--- config.mk ---
export PLATFORM = asap7
export DESIGN_NAME = lcm
export DESIGN_NICKNAME = d
export VERILOG_FILES = /design/src/rtl/lcm.sv
export SDC_FILE = /design/constraint.sdc
export NUM_CORES = 1
export LEC_CHECK = 0
export ABC_AREA = 1
export BUFFER_PORTS_ARGS = -buffer_cell BUFx2_ASAP7_75t_R
export CAP_MARGIN = 10
export CORE_MARGIN = 1
export CORE_UTILIZATION = 35
export CORNER = BC
export CTS_CLUSTER_DIAMETER = 8
export CTS_CLUSTER_SIZE = 24
export DETAILED_ROUTE_END_ITERATION = 10
export SLEW_MARGIN = 20
export SYNTH_ARGS = -nofsm -noshare
export SYNTH_HDL_FRONTEND = slang
export SYNTH_SLANG_ARGS = --single-unit
--- constraint.sdc ---
# times in ps, capacitances in fF
create_clock -name clk -period 340 [get_ports clk]
set_input_delay 17 -clock clk [delete_from_list [all_inputs] [get_ports clk]]
set_output_delay 17 -clock clk [all_outputs]
set_load 10 [all_outputs]
--- src/rtl/lcm.sv ---
//==============================================================================
// Module      : lcm
// Description : Sequential least-common-multiple unit. It keeps two running
//               multiples, ma = i*a and mb = j*b. On each clock it adds the
//               operand to whichever multiple is smaller, and it stops when the
//               two multiples are equal. The accumulators are 2*WIDTH bits
//               wide because lcm(a,b) <= a*b, so they cannot overflow.
//               The block uses a start/busy/done handshake. The result is held
//               until the next accepted start.
// Ports       : clk    - rising-edge clock
//               rst    - asynchronous active-low reset (0 = reset)
//               start  - job request, accepted only in IDLE or DONE
//               a, b   - WIDTH-bit operands, captured on the accepted start
//               busy   - high while the additions are running
//               done   - one-cycle pulse, the cycle after the result lands
//               opt    - 2*WIDTH-bit LCM result
//               iters  - WIDTH+1-bit addition count (LCM_ITER_CNT_EN only)
// Options     : `define LCM_ITER_CNT_EN adds the iters output and its counter.
// Revision    : 1.0 - initial release
//==============================================================================
`timescale 1ns/1ps
`default_nettype none

module lcm #(
  parameter int WIDTH = 32
) (
  input  logic                 clk,
  input  logic                 rst,
  input  logic                 start,
  input  logic [WIDTH-1:0]     a,
  input  logic [WIDTH-1:0]     b,
  output logic                 busy,
  output logic                 done,
`ifdef LCM_ITER_CNT_EN
  output logic [WIDTH:0]       iters,
`endif
  output logic [2*WIDTH-1:0]   opt
);

  typedef enum logic [1:0] {
    S_IDLE = 2'd0,
    S_RUN  = 2'd1,
    S_DONE = 2'd2
  } state_t;

  state_t               r_state;
  state_t               w_next_state;
  logic [WIDTH-1:0]     r_ra;
  logic [WIDTH-1:0]     r_rb;
  logic [2*WIDTH-1:0]   r_ma;
  logic [2*WIDTH-1:0]   r_mb;
  logic [2*WIDTH-1:0]   r_opt;
  logic                 r_enter;     // DONE was entered on the previous edge
  logic                 r_done;
  logic                 w_accept;
  logic                 w_zero;
  logic                 w_eq;
  logic                 w_add;
  logic                 w_enter_done;

  assign w_accept = start && ((r_state == S_IDLE) || (r_state == S_DONE));
  assign w_zero   = (a == '0) || (b == '0);
  assign w_eq     = (r_ma == r_mb);
  assign w_add    = (r_state == S_RUN) && !w_eq;

  always_comb begin
    w_next_state = r_state;
    w_enter_done = 1'b0;
    case (r_state)
      S_IDLE, S_DONE: begin
        if (w_accept) begin
          // A zero operand has lcm 0, so it goes straight to DONE with no additions.
          w_next_state = w_zero ? S_DONE : S_RUN;
          w_enter_done = w_zero;
        end
      end
      S_RUN: begin
        if (w_eq) begin
          w_next_state = S_DONE;
          w_enter_done = 1'b1;
        end
      end
      default: w_next_state = S_IDLE;
    endcase
  end

  always_ff @(posedge clk or negedge rst) begin
    if (!rst) begin
      r_state <= S_IDLE;
      r_ra    <= '0;
      r_rb    <= '0;
      r_ma    <= '0;
      r_mb    <= '0;
      r_opt   <= '0;
      r_enter <= 1'b0;
      r_done  <= 1'b0;
    end else begin
      r_state <= w_next_state;
      // done follows DONE entry by one cycle. A back-to-back start still lets
      // the previous job's pulse through.
      r_enter <= w_enter_done;
      r_done  <= r_enter;
      if (w_accept) begin
        r_ra <= a;
        r_rb <= b;
        r_ma <= {{WIDTH{1'b0}}, a};
        r_mb <= {{WIDTH{1'b0}}, b};
        if (w_zero) begin
          r_opt <= '0;
        end
      end else if (r_state == S_RUN) begin
        if (w_eq) begin
          r_opt <= r_ma;
        end else if (r_ma < r_mb) begin
          r_ma <= r_ma + {{WIDTH{1'b0}}, r_ra};
        end else begin
          r_mb <= r_mb + {{WIDTH{1'b0}}, r_rb};
        end
      end
    end
  end

`ifdef LCM_ITER_CNT_EN
  logic [WIDTH:0] r_iters;

  always_ff @(posedge clk or negedge rst) begin
    if (!rst) begin
      r_iters <= '0;
    end else if (w_accept) begin
      r_iters <= '0;
    end else if (w_add) begin
      r_iters <= r_iters + 1'b1;
    end
  end

  assign iters = r_iters;
`endif

  assign busy = (r_state == S_RUN);
  assign done = r_done;
  assign opt  = r_opt;

endmodule

`default_nettype wire

==> results of run 1 <==
final cells by class:
| type | count | area share [%] |
|---|---|---|
| timing repair buffer | 535 | 9.58 |
| clock buffer | 39 | 2.56 |
| clock inverter | 18 | 1.02 |
| tap | 303 | 2.00 |
| sequential | 260 | 22.3 |
| multi-input combinational | 2230 | 54.5 |
| inverter | 544 | 5.46 |
| tie | 260 | 2.57 |
report_power, final:
| group | switching (mW) | internal [mW] | total (mW) |
|---|---|---|---|
| Sequential | 0.522 | 1.49 | 2.02 |
| Clock | 0.638 | 1.00 | 1.64 |
| Combinational | 7.70 | 4.37 | 12.1 |
synth_stat cells, types with 2 or more instances:
cell type / number / area (um^2)
AOI21x1: 262 / 30.6
OA21x2: 24 / 2.45
DFFASRHQNx1: 260 / 98.6
NOR2x1: 354 / 31.0
AND2x2: 104 / 9.10
INVx2: 13 / 0.758
NAND2x2: 43 / 6.27
OAI22x1: 68 / 9.91
AND4x1: 9 / 0.919
AND3x1: 133 / 11.6
INVx1: 528 / 23.1
AO21x1: 107 / 9.36
BUFx3: 47 / 4.11
BUFx12f: 4 / 1.05
XOR2x1: 16 / 2.80
OR4x1: 32 / 3.27
BUFx6f: 9 / 1.31
XNOR2x2: 83 / 13.3
BUFx4f: 14 / 1.63
OR2x2: 6 / 0.525
XOR2x2: 90 / 14.4
AOI22x1: 2 / 0.292
BUFx2: 71 / 5.18
INVx3: 2 / 0.146
OR3x1: 2 / 0.175
NAND3x1: 46 / 7.38
NOR2x2: 14 / 2.04
FAx1: 2 / 0.408
AND2x4: 2 / 0.292
NOR3x1: 23 / 3.69
MAJx2: 24 / 3.15
OAI21x1: 300 / 35.0
NAND2x1: 479 / 41.9
tightest hold or removal path, stage by stage:
cell	delay (ps)
BUFx2	10
BUFx2	13
BUFx2	12
AND3x1	10
BUFx2	15
OAI21x1	9
NAND2x1	6
metal layers:
| metal | global-route usage, % | vias up | share of wire, % | wire (um) |
|---|---|---|---|---|
| M6 | 0 | 2 | 0 | 0 |
| M4 | 2.07 | 175 | 10 | 1110 |
| M2 | 26.6 | 16969 | 40 | 4370 |
| M5 | 1.48 | 4 | 2.0 | 219 |
| M3 | 21.7 | 1662 | 48 | 5350 |
| M7 | 0 | - | 0.018 | 2 |
| M1 | - | 11095 | - | - |
worst max-delay path by stage:
stage	slack, ps	from	cells after the start	endpoint
final	5	r_mb[59]	11	r_mb[42]
after global routing	0.6	r_mb[63]	13	r_mb[42]
after floorplan	47	r_ma[55]	15	r_mb[10]
after detailed placement	30	r_mb[3]	12	r_mb[39]
after global placement	30	r_ma[63]	12	r_mb[49]
after CTS	19	r_ma[63]	13	opt[3]
registers in the layout, summed over array words and instances, names as in the netlist:
register / count
r_ra: 32
r_rb: 32
done: 1
r_state: 2
r_ma: 64
r_enter: 1
opt: 64
r_mb: 64
per-stage QoR:
stage          utilization, %  cells  hold WS, ps  cell area (um^2)  power, mW
2_1_floorplan               -   3439       0.0965               388       12.5
3_3_place_gp             37.9   3853         31.9               406       13.8
3_5_place_dp             37.9   3853         31.8               406       13.8
4_1_cts                  41.2   4187       0.0705               442       15.7
5_1_grt                  41.3   4189        0.913               442       16.2
6_report                 41.3   4189         2.91               442       15.7
cells by family (layout without fill, tap and decap cells):
| family | Yosys count | after routing | synth area share [%] |
|---|---|---|---|
| compound gates | 764 | 764 | 23.3 |
| simple gates | 1250 | 1250 | 31.5 |
| xor+xnor | 190 | 190 | 8.16 |
| buf+inv | 689 | 1136 | 9.92 |
| fa+ha+maj | 26 | 26 | 0.944 |
| flops | 260 | 260 | 26.2 |
| other cells | 1 | 260 | 0.0116 |
timing repair:
| item | CTS | global route |
|---|---|---|
| setup buffers | 0 | 2 |
| setup endpoints to repair | 0 | 5 |
| hold buffers | 277 | 0 |
| hold endpoints to repair | 200 | 0 |
==> results.md, run 1 <==
- Status: finished, final reports clean
- Synthesis Warnings: 1
- Ys flop type: DFFASRHQNx1
- Register area: 98.6 um^2
- Max Freq: 2990 MHz
- Sequential element share of the synthesized area: 26.2%
- Max Slew Vio Count: 0
- CP Class: flop to flop
- Hold crit path type: input port to flop
- Worst EP required: 409 ps
- Worst skew pair latency: 82 ps
- Ant diodes: 0
- Area of the mapped netlist: 377 um^2
- Routed Antenna Nets: 0
- GRT Resource Usage Total: 10.7%
- Grt total ovfl: 0
- Largest net degree at the start of global routing: 67
- CP max stage cell: DFFASRHQNx1
- Mean Syn Cell Area: 0.118 um^2
- Hold Fails Final Rpt: 0
- Minimum clock period: 335 ps
- Via count: 29907
- Origin of the critical flop-to-flop path: r_mb[59]
- Final setup viols: 0
- Final net count: 3931
- Area occupied by multi-input gates: 241 um^2
- Placeable Area: 1070 um^2
- Sink Count: 260
- Drt wl/cell: 2.64 um
- Max clock buf depth: 3
- CP peak stage delay: 67 ps
- DR iter-0 viols: 418
- Routability cong.: 0.625
- Hold Path Sink: r_mb[13]
- Crit path max fanout: 42
- Cells on worst reg2reg path: 11
- Die Area: 1210 um^2
- Worst R2R End: r_mb[42]
- CTS buffer count: 31
- Vias/cell: 7.14
- Area Growth Syn to Fin: 17.3%
- DR DRC count: 0
- LEAKAGE: 256 nW
- Fraction of layout cells with a size suffix above 1: 25.8%
- Post-cts resize count: 0
- Period utilization: 98.5%
- Relative max-transition margin: 34.0%
- Num ports: 133
- Post-place setup slack: 29.9 ps
- First-pass DRT Iterations: 5
- Synth Instances: 3180
- Clock skew: 11.6 ps
- Port Buffers: 132
- Data arrival time of the worst path: 404 ps
- Critical path endpoint category: flop
- Critical Path Start Type: flop
- Min-delay src: b[13]
- Ordered list of cells on the worst path: XNOR2x1 > AND2x2 > NAND3x1 > NOR2x2 > NAND2x2 > OAI21x1 > AOI21x1 > NOR2x2 > BUFx24 > NAND2x2 > OAI21x1
- DPL Wire Length: 9.00 mm
- Worst-margin pin slew: 211 ps
- Most common cell after layout, fill and taps aside: INVx1
- Synth async-reset ratio: 100%
- Vias in the first global route: 26152
- Unrepaired setup endpoints after global routing: false
- Setup slack, reg-to-reg: 5 ps
- CTS root buffer: BUFx8
- Clock-pin slew on the worst setup and hold paths: 12 ps
- CTS tree: done
- Worst path top cell family by delay: simple AND/OR/NAND/NOR gates
- DIE WIDTH: 34.8 um
- Worst Hold Path Cells: 7
- Crit path buffers/inverters: 1
- H-tree levels: 1
- FF+latch count, synth: 260
- Max cap viols: 0
- Maximum vdd ir drop: 35.2 mV
- Die height: 34.8 um
- Pwr Density: 35600 nW/um^2
- Routed WL: 11.1 mm
- Final TNS setup: 0 ps
- Most frequent cells in the layout: 528 x INVx1, 478 x NAND2x1, 408 x BUFx2, 353 x NOR2x1, 300 x OAI21x1
- Starting Density: 35.2%
- # rows: 121
- Setup ws final: 5.07 ps
- First-pass GRT wire length: 15.9 mm
- FILL cells: 5715
- Synth cell types: 40
Power figures use the tool's default switching activity.
==> run 2: changes to the inputs <==
--- a/config.mk
+++ b/config.mk
@@ -14,6 +14,8 @@
 export CTS_CLUSTER_DIAMETER = 8
 export CTS_CLUSTER_SIZE = 24
 export DETAILED_ROUTE_END_ITERATION = 10
+export PLACE_DENSITY = 0.59
+export RECOVER_POWER = 25
 export SLEW_MARGIN = 20
 export SYNTH_ARGS = -nofsm -noshare
 export SYNTH_HDL_FRONTEND = slang
==> run 2 against run 1 <==
Net effect: via count is 0.37% lower; largest power group unchanged; flip-flop and latch count unchanged; sequential power hardly changed; critical path type unchanged; worst setup slack got worse by 3.3 ps; fmax is 0.97% lower.
==> results.md, run 2 (synthesis results as in run 1) <==
- Status: finished, final reports clean
- Via count: 29795 (-0.37%)
- Die height: 34.8 um (unchanged)
- Grt peak-use layer: M2
- Critical path endpoint category: flop
- CTS buffer count: 31 (unchanged)
- Worst R2R End: r_mb[35]
- Min-delay src: b[16]
- Final net count: 3959 (+0.71%)
- Relative max-transition margin: 24.3% (-9.7 points)
- Dpl cell area: 405 um^2 (-0.16%)
- Final setup viols: 0 (unchanged)
- Max clock buf depth: 3 (unchanged)
- M4 Usage GRT: 2.18% (+0.11 points)
- Worst EP required: 411 ps (+2 ps)
- Vias in the first global route: 26391 (+0.91%)
- DR iter-0 viols: 415 (-0.72%)
- Starting Density: 35.2% (unchanged)
- Maximum vdd ir drop: 64.7 mV (+84%)
- Design area: 444 um^2 (+0.41%)
- Setup slack, reg-to-reg: 2 ps (-3 ps)
- Clock-pin slew on the worst setup and hold paths: 12 ps (about the same)
- Worst Hold Slack: 4.23 ps (+1.32 ps)
- Die Area: 1210 um^2 (unchanged)
- Pwr Density: 35500 nW/um^2 (-0.24%)
- H-tree levels: 1 (unchanged)
- Minimum clock period: 338 ps (+3.30 ps)
- LEAKAGE: 257 nW (+0.54%)
- DPL Wire Length: 8.90 mm (-1.1%)
- Worst Hold Path Cells: 7 (unchanged)
- Num ports: 133 (unchanged)
- Final TNS setup: 0 ps (unchanged)
- Port Buffers: 132 (unchanged)
- CP Class: flop to flop
- First-pass GRT wire length: 15.9 mm (-0.35%)
- Hold Fails Final Rpt: 0 (unchanged)
- CTS tree: done
- # rows: 121 (unchanged)
- DIE WIDTH: 34.8 um (unchanged)
- Placeable Area: 1070 um^2 (unchanged)
- Routability cong.: 0.641 (+2.5%)
- Area Growth Syn to Fin: 17.8%
- Hold crit path type: input port to flop
- Crit path max fanout: 44 (+4.8%)
- M3 Use GR: 21.4% (-0.34 points)
- Data arrival time of the worst path: 409 ps (+5 ps)
- Critical Path Start Type: flop
- CTS root buffer: BUFx8
- Clock skew: 11.4 ps (-0.281 ps)
- DR DRC count: 0 (unchanged)
- Fraction of layout cells with a size suffix above 1: 26.4% (+0.60 points)
- Origin of the critical flop-to-flop path: r_mb[63]
- Most frequent cells in the layout: 528 x INVx1, 477 x NAND2x1, 417 x BUFx2, 353 x NOR2x1, 300 x OAI21x1
- Sink Count: 260 (unchanged)
- Most common cell after layout, fill and taps aside: INVx1
- Routed WL: 11.0 mm (-0.62%)
- Post-layout util: 41.4% (+0.17 points)
- Worst skew pair latency: 82 ps (about the same)
- First-pass DRT Iterations: 7 (+2)
- Vias/cell: 7.06 (-1.1%)
- Largest net degree at the start of global routing: 70 (+4.5%)
- Max Slew Vio Count: 0 (unchanged)
- Max cap viols: 0 (unchanged)
- Max Freq: 2960 MHz (-0.97%)
- GRT Resource Usage Total: 10.6% (-0.072 points)
- Period utilization: 99.5% (+0.97 points)
- Drt wl/cell: 2.60 um (-1.3%)
- Worst-margin pin slew: 242 ps (+31.1 ps)
- M2 GRT Util: 26.4% (-0.13 points)
- Routed Antenna Nets: 0 (unchanged)
- Cells on worst reg2reg path: 13 (+2)
- Grt total ovfl: 0 (unchanged)
- Ant diodes: 0 (unchanged)
- Hold Path Sink: r_mb[16]
==> run 2: worst max path at each step <==
| stage | end | start | slack (ps) |
|---|---|---|---|
| global placement | r_mb[41] | r_ma[63] | 30 |
| detailed placement | r_ma[49] | r_ma[0] | 32 |
| finish | r_mb[35] | r_mb[63] | 2 |
| global route | r_mb[35] | r_mb[39] | -10 |
| floorplan | r_mb[10] | r_ma[55] | 47 |
| CTS | r_mb[17] | r_ma[63] | 21 |
==> run 2: what timing repair did <==
action,in CTS,in global routing
endpoints found under the hold margin,340,0
setup buffers,0,28
gates resized for setup,0,2
hold buffers,281,0
endpoints found under the setup margin,0,15
==> run 2: critical path, cell delays in order, from the launching register on <==
cell and delay (ps):
DFFASRHQNx1 53, XOR2x1 25, NOR2x1 17, INVx2 10, NOR2x2 15, NAND3x2 16
NOR2x2 13, NAND2x2 15, OAI21x1 15, AOI21x1 20, NOR2x2 13, BUFx24 25
NAND2x2 29, OAI21x1 11
==> run 2: cell type report <==
class	instances	area [um^2]
Inverter	544	24.1
Clock inverter	24	5.64
Tap cell	303	8.84
Tie cell	260	11.4
Fill cell	5630	627
Timing Repair Buffer	563	44.1
Multi-Input combinational cell	2230	241
Clock buffer	34	10.0
Sequential cell	260	98.6
==> run 2: per-layer routing <==
metal / up-vias / wire length (um)
M1: 11152 / -
M2: 16806 / 4360
M3: 1670 / 5300
M4: 167 / 1090
M5: 0 / 232
M6: 0 / 0
M7: - / 0
==> run 2: through the flow <==
| step | total power, mW | setup slack [ps] | instances |
|---|---|---|---|
| floorplan | 12.5 | 46.9 | 3439 |
| global placement | 13.7 | 29.8 | 3851 |
| detailed placement | 13.7 | 32.1 | 3851 |
| CTS | 15.6 | 21.5 | 4190 |
| global route | 16.3 | -10.2 | 4218 |
| finish | 15.8 | 1.78 | 4218 |
==> run 2: where the power goes <==
part	leakage (nW)	total, mW	switching, mW	internal [mW]
sequential	27.8	1.99	0.494	1.49
combinational	217	12.2	7.76	4.42
clock	12.6	1.59	0.671	0.917
total	257	15.8	8.92	6.83
==> run 3: changes to the inputs <==
==> constraint.sdc (replaced) <==
# times in ps, capacitances in fF
create_clock -name clk -period 340 [get_ports clk]
set_input_delay 68 -clock clk [delete_from_list [all_inputs] [get_ports clk]]
set_output_delay 68 -clock clk [all_outputs]
set_load 10 [all_outputs]
==> run 3 against run 2 <==
Net effect: final area shrank 4.9%; sequential share of layout area rose by 1.1 points; cell count decreased by 6.8%; critical path type unchanged; largest cell class unchanged; critical endpoint is now r_mb[63].
==> results.md, run 3 (synthesis results as in run 1) <==
- Final TNS setup: 0 ps (unchanged)
- Clock-pin slew on the worst setup and hold paths: 12 ps (about the same)
- Hold Path Sink: r_ra[7]
- Worst Hold Slack: 16.4 ps (+12.2 ps)
- Starting Density: 35.2% (unchanged)
- Hold crit path type: input port to flop
- Placeable Area: 1070 um^2 (unchanged)
- Most common cell after layout, fill and taps aside: INVx1
- Routed WL: 10.5 mm (-4.4%)
- Setup crit start: r_ma[63]
- Largest net degree at the start of global routing: 67 (-4.3%)
- Vias in the first global route: 24629 (-6.7%)
- Setup slack, reg-to-reg: 11 ps (+9 ps)
- Period utilization: 96.8% (-2.6 points)
- Crit path max fanout: 32 (-27%)
- Area Growth Syn to Fin: 12.1%
- Area occupied by multi-input gates: 241 um^2 (about the same)
- Routability cong.: 0.654 (+2.1%)
- Minimum clock period: 329 ps (-9.01 ps)
- DIE WIDTH: 34.8 um (unchanged)
- FILL cells: 5641 (+0.20%)
- Cells on worst reg2reg path: 14 (+1)
- Data arrival time of the worst path: 394 ps (-15 ps)
- GRT Resource Usage Total: 10.2% (-0.42 points)
- Final setup viols: 0 (unchanged)
- Vias/cell: 7.24 (+2.5%)
- Fraction of layout cells with a size suffix above 1: 20.5% (-5.9 points)
- CTS tree: done
- CTS buffer count: 29 (-6.5%)
- Final net count: 3675 (-7.2%)
- Port Buffers: 132 (unchanged)
- Max Slew Vio Count: 0 (unchanged)
- Worst skew pair latency: 79 ps (-2 ps)
- Critical path endpoint category: flop
- Via count: 28456 (-4.5%)
- Drt wl/cell: 2.67 um (+2.6%)
- CTS root buffer: BUFx8
- Worst R2R End: r_mb[63]
- LEAKAGE: 244 nW (-5.2%)
- Max clock buf depth: 3 (unchanged)
- Most frequent cells in the layout: 528 x INVx1, 478 x NAND2x1, 353 x NOR2x1, 300 x OAI21x1, 262 x AOI21x1
- Num ports: 133 (unchanged)
- Relative max-transition margin: 34.4% (+10 points)
- Max cap viols: 0 (unchanged)
- M4 Usage GRT: 1.97% (-0.22 points)
- Critical Path Start Type: flop
- M2 GRT Util: 26.2% (-0.22 points)
- Hold Fails Final Rpt: 0 (unchanged)
- Final total power: 15.5 mW (-1.5%)
- Max Freq: 3040 MHz (+2.7%)
- Design area: 422 um^2 (-4.9%)
- Worst EP required: 405 ps (-6 ps)
- Ant diodes: 0 (unchanged)
- Worst-margin pin slew: 210 ps (-32.4 ps)
- DR iter-0 viols: 385 (-7.2%)
- Maximum vdd ir drop: 60.5 mV (-6.4%)
- Pwr Density: 36700 nW/um^2 (+3.5%)
- Routed Antenna Nets: 0 (unchanged)
- Post-place setup slack: 31.7 ps (-0.393 ps)
- Clock skew: 11.1 ps (-0.258 ps)
- Die height: 34.8 um (unchanged)
- Register area: 98.6 um^2 (unchanged)
- Grt peak-use layer: M2
- DPL Wire Length: 8.89 mm (-0.19%)
- M3 Use GR: 20.0% (-1.3 points)
- Status: finished, final reports clean
- Placed cells: 3862 (+0.29%)
- Post-layout util: 39.4% (-2.0 points)
- Origin of the critical flop-to-flop path: r_ma[63]
- Dpl cell area: 407 um^2 (+0.37%)
- Setup ws final: 10.8 ps (+9.01 ps)
- First-pass DRT Iterations: 4 (-3)
- Die Area: 1210 um^2 (unchanged)
- DR DRC count: 0 (unchanged)
- H-tree levels: 1 (unchanged)
- # rows: 121 (unchanged)
- Worst Hold Path Cells: 3 (-4)
- Fin cells: 3931 (-6.8%)
- First-pass GRT wire length: 15.2 mm (-4.1%)
- Grt total ovfl: 0 (unchanged)
- Min-delay src: a[7]
- CP Class: flop to flop
- Sink Count: 260 (unchanged)
-- run 3: changes by cell type in the layout (fill, tap and decap cells not counted), moves of 2 or more --
cell | before | now
BUFx3 | 136 | 127
INVx11 | 0 | 3
BUFx6f | 10 | 12
BUFx2 | 417 | 140
CKINVDCx8 | 5 | 2
BUFx12 | 2 | 0
CKINVDCx6p67 | 4 | 8
CKINVDCx5p33 | 4 | 1
INVx5 | 5 | 3
-- run 3: worst max-delay path by stage --
stage               endpoint  slack (ps)  cells after the start
finish              r_mb[63]          11                     14
global route        r_mb[43]        -0.6                     13
CTS                 r_ma[49]          21                     12
detailed placement  r_ma[37]          32                     14
global placement    r_ma[49]          31                     12
floorplan           r_mb[10]          47                     15
-- run 3: layout make-up --
class | count | share of cell area, %
clock inverters | 22 | 1.19
clock buffers | 31 | 2.16
well taps | 303 | 2.09
flip-flops and latches | 260 | 23.3
inverters | 544 | 5.71
multi-input cells | 2230 | 57.1
repair buffers | 281 | 5.73
tie cells | 260 | 2.69
-- run 3: critical path, stage by stage, from the launching register on --
cell         delay [ps]
DFFASRHQNx1          53
XOR2x1               24
NOR2x1               18
INVx2                10
NOR2x2               15
NAND3x2              16
NOR2x2               13
NAND2x2              15
OAI21x1              15
AOI21x1              20
NOR2x2               16
BUFx6f               18
BUFx24               20
NAND2x1              23
OAI21x1              10
-- run 3: what timing repair did --
| item | CTS | global route |
|---|---|---|
| setup buffers | 0 | 14 |
| hold endpoints to repair | 16 | 0 |
| gates resized for setup | 0 | 1 |
| hold buffers | 1 | 0 |
| setup endpoints to repair | 0 | 14 |
-- run 3: per-layer routing --
layer / up-vias / wire length (um)
M4: 160 / 1030
M7: - / 0
M3: 1649 / 4970
M2: 16060 / 4310
M5: 4 / 197
M1: 10583 / -
M6: 0 / 0
-- run 3: report_power, final --
part	internal (mW)	leakage (nW)	total [mW]	switching [mW]
registers	1.49	27.8	1.98	0.489
clock network	0.827	11.5	1.47	0.641
logic	4.40	205	12.1	7.66
total	6.72	244	15.5	8.79
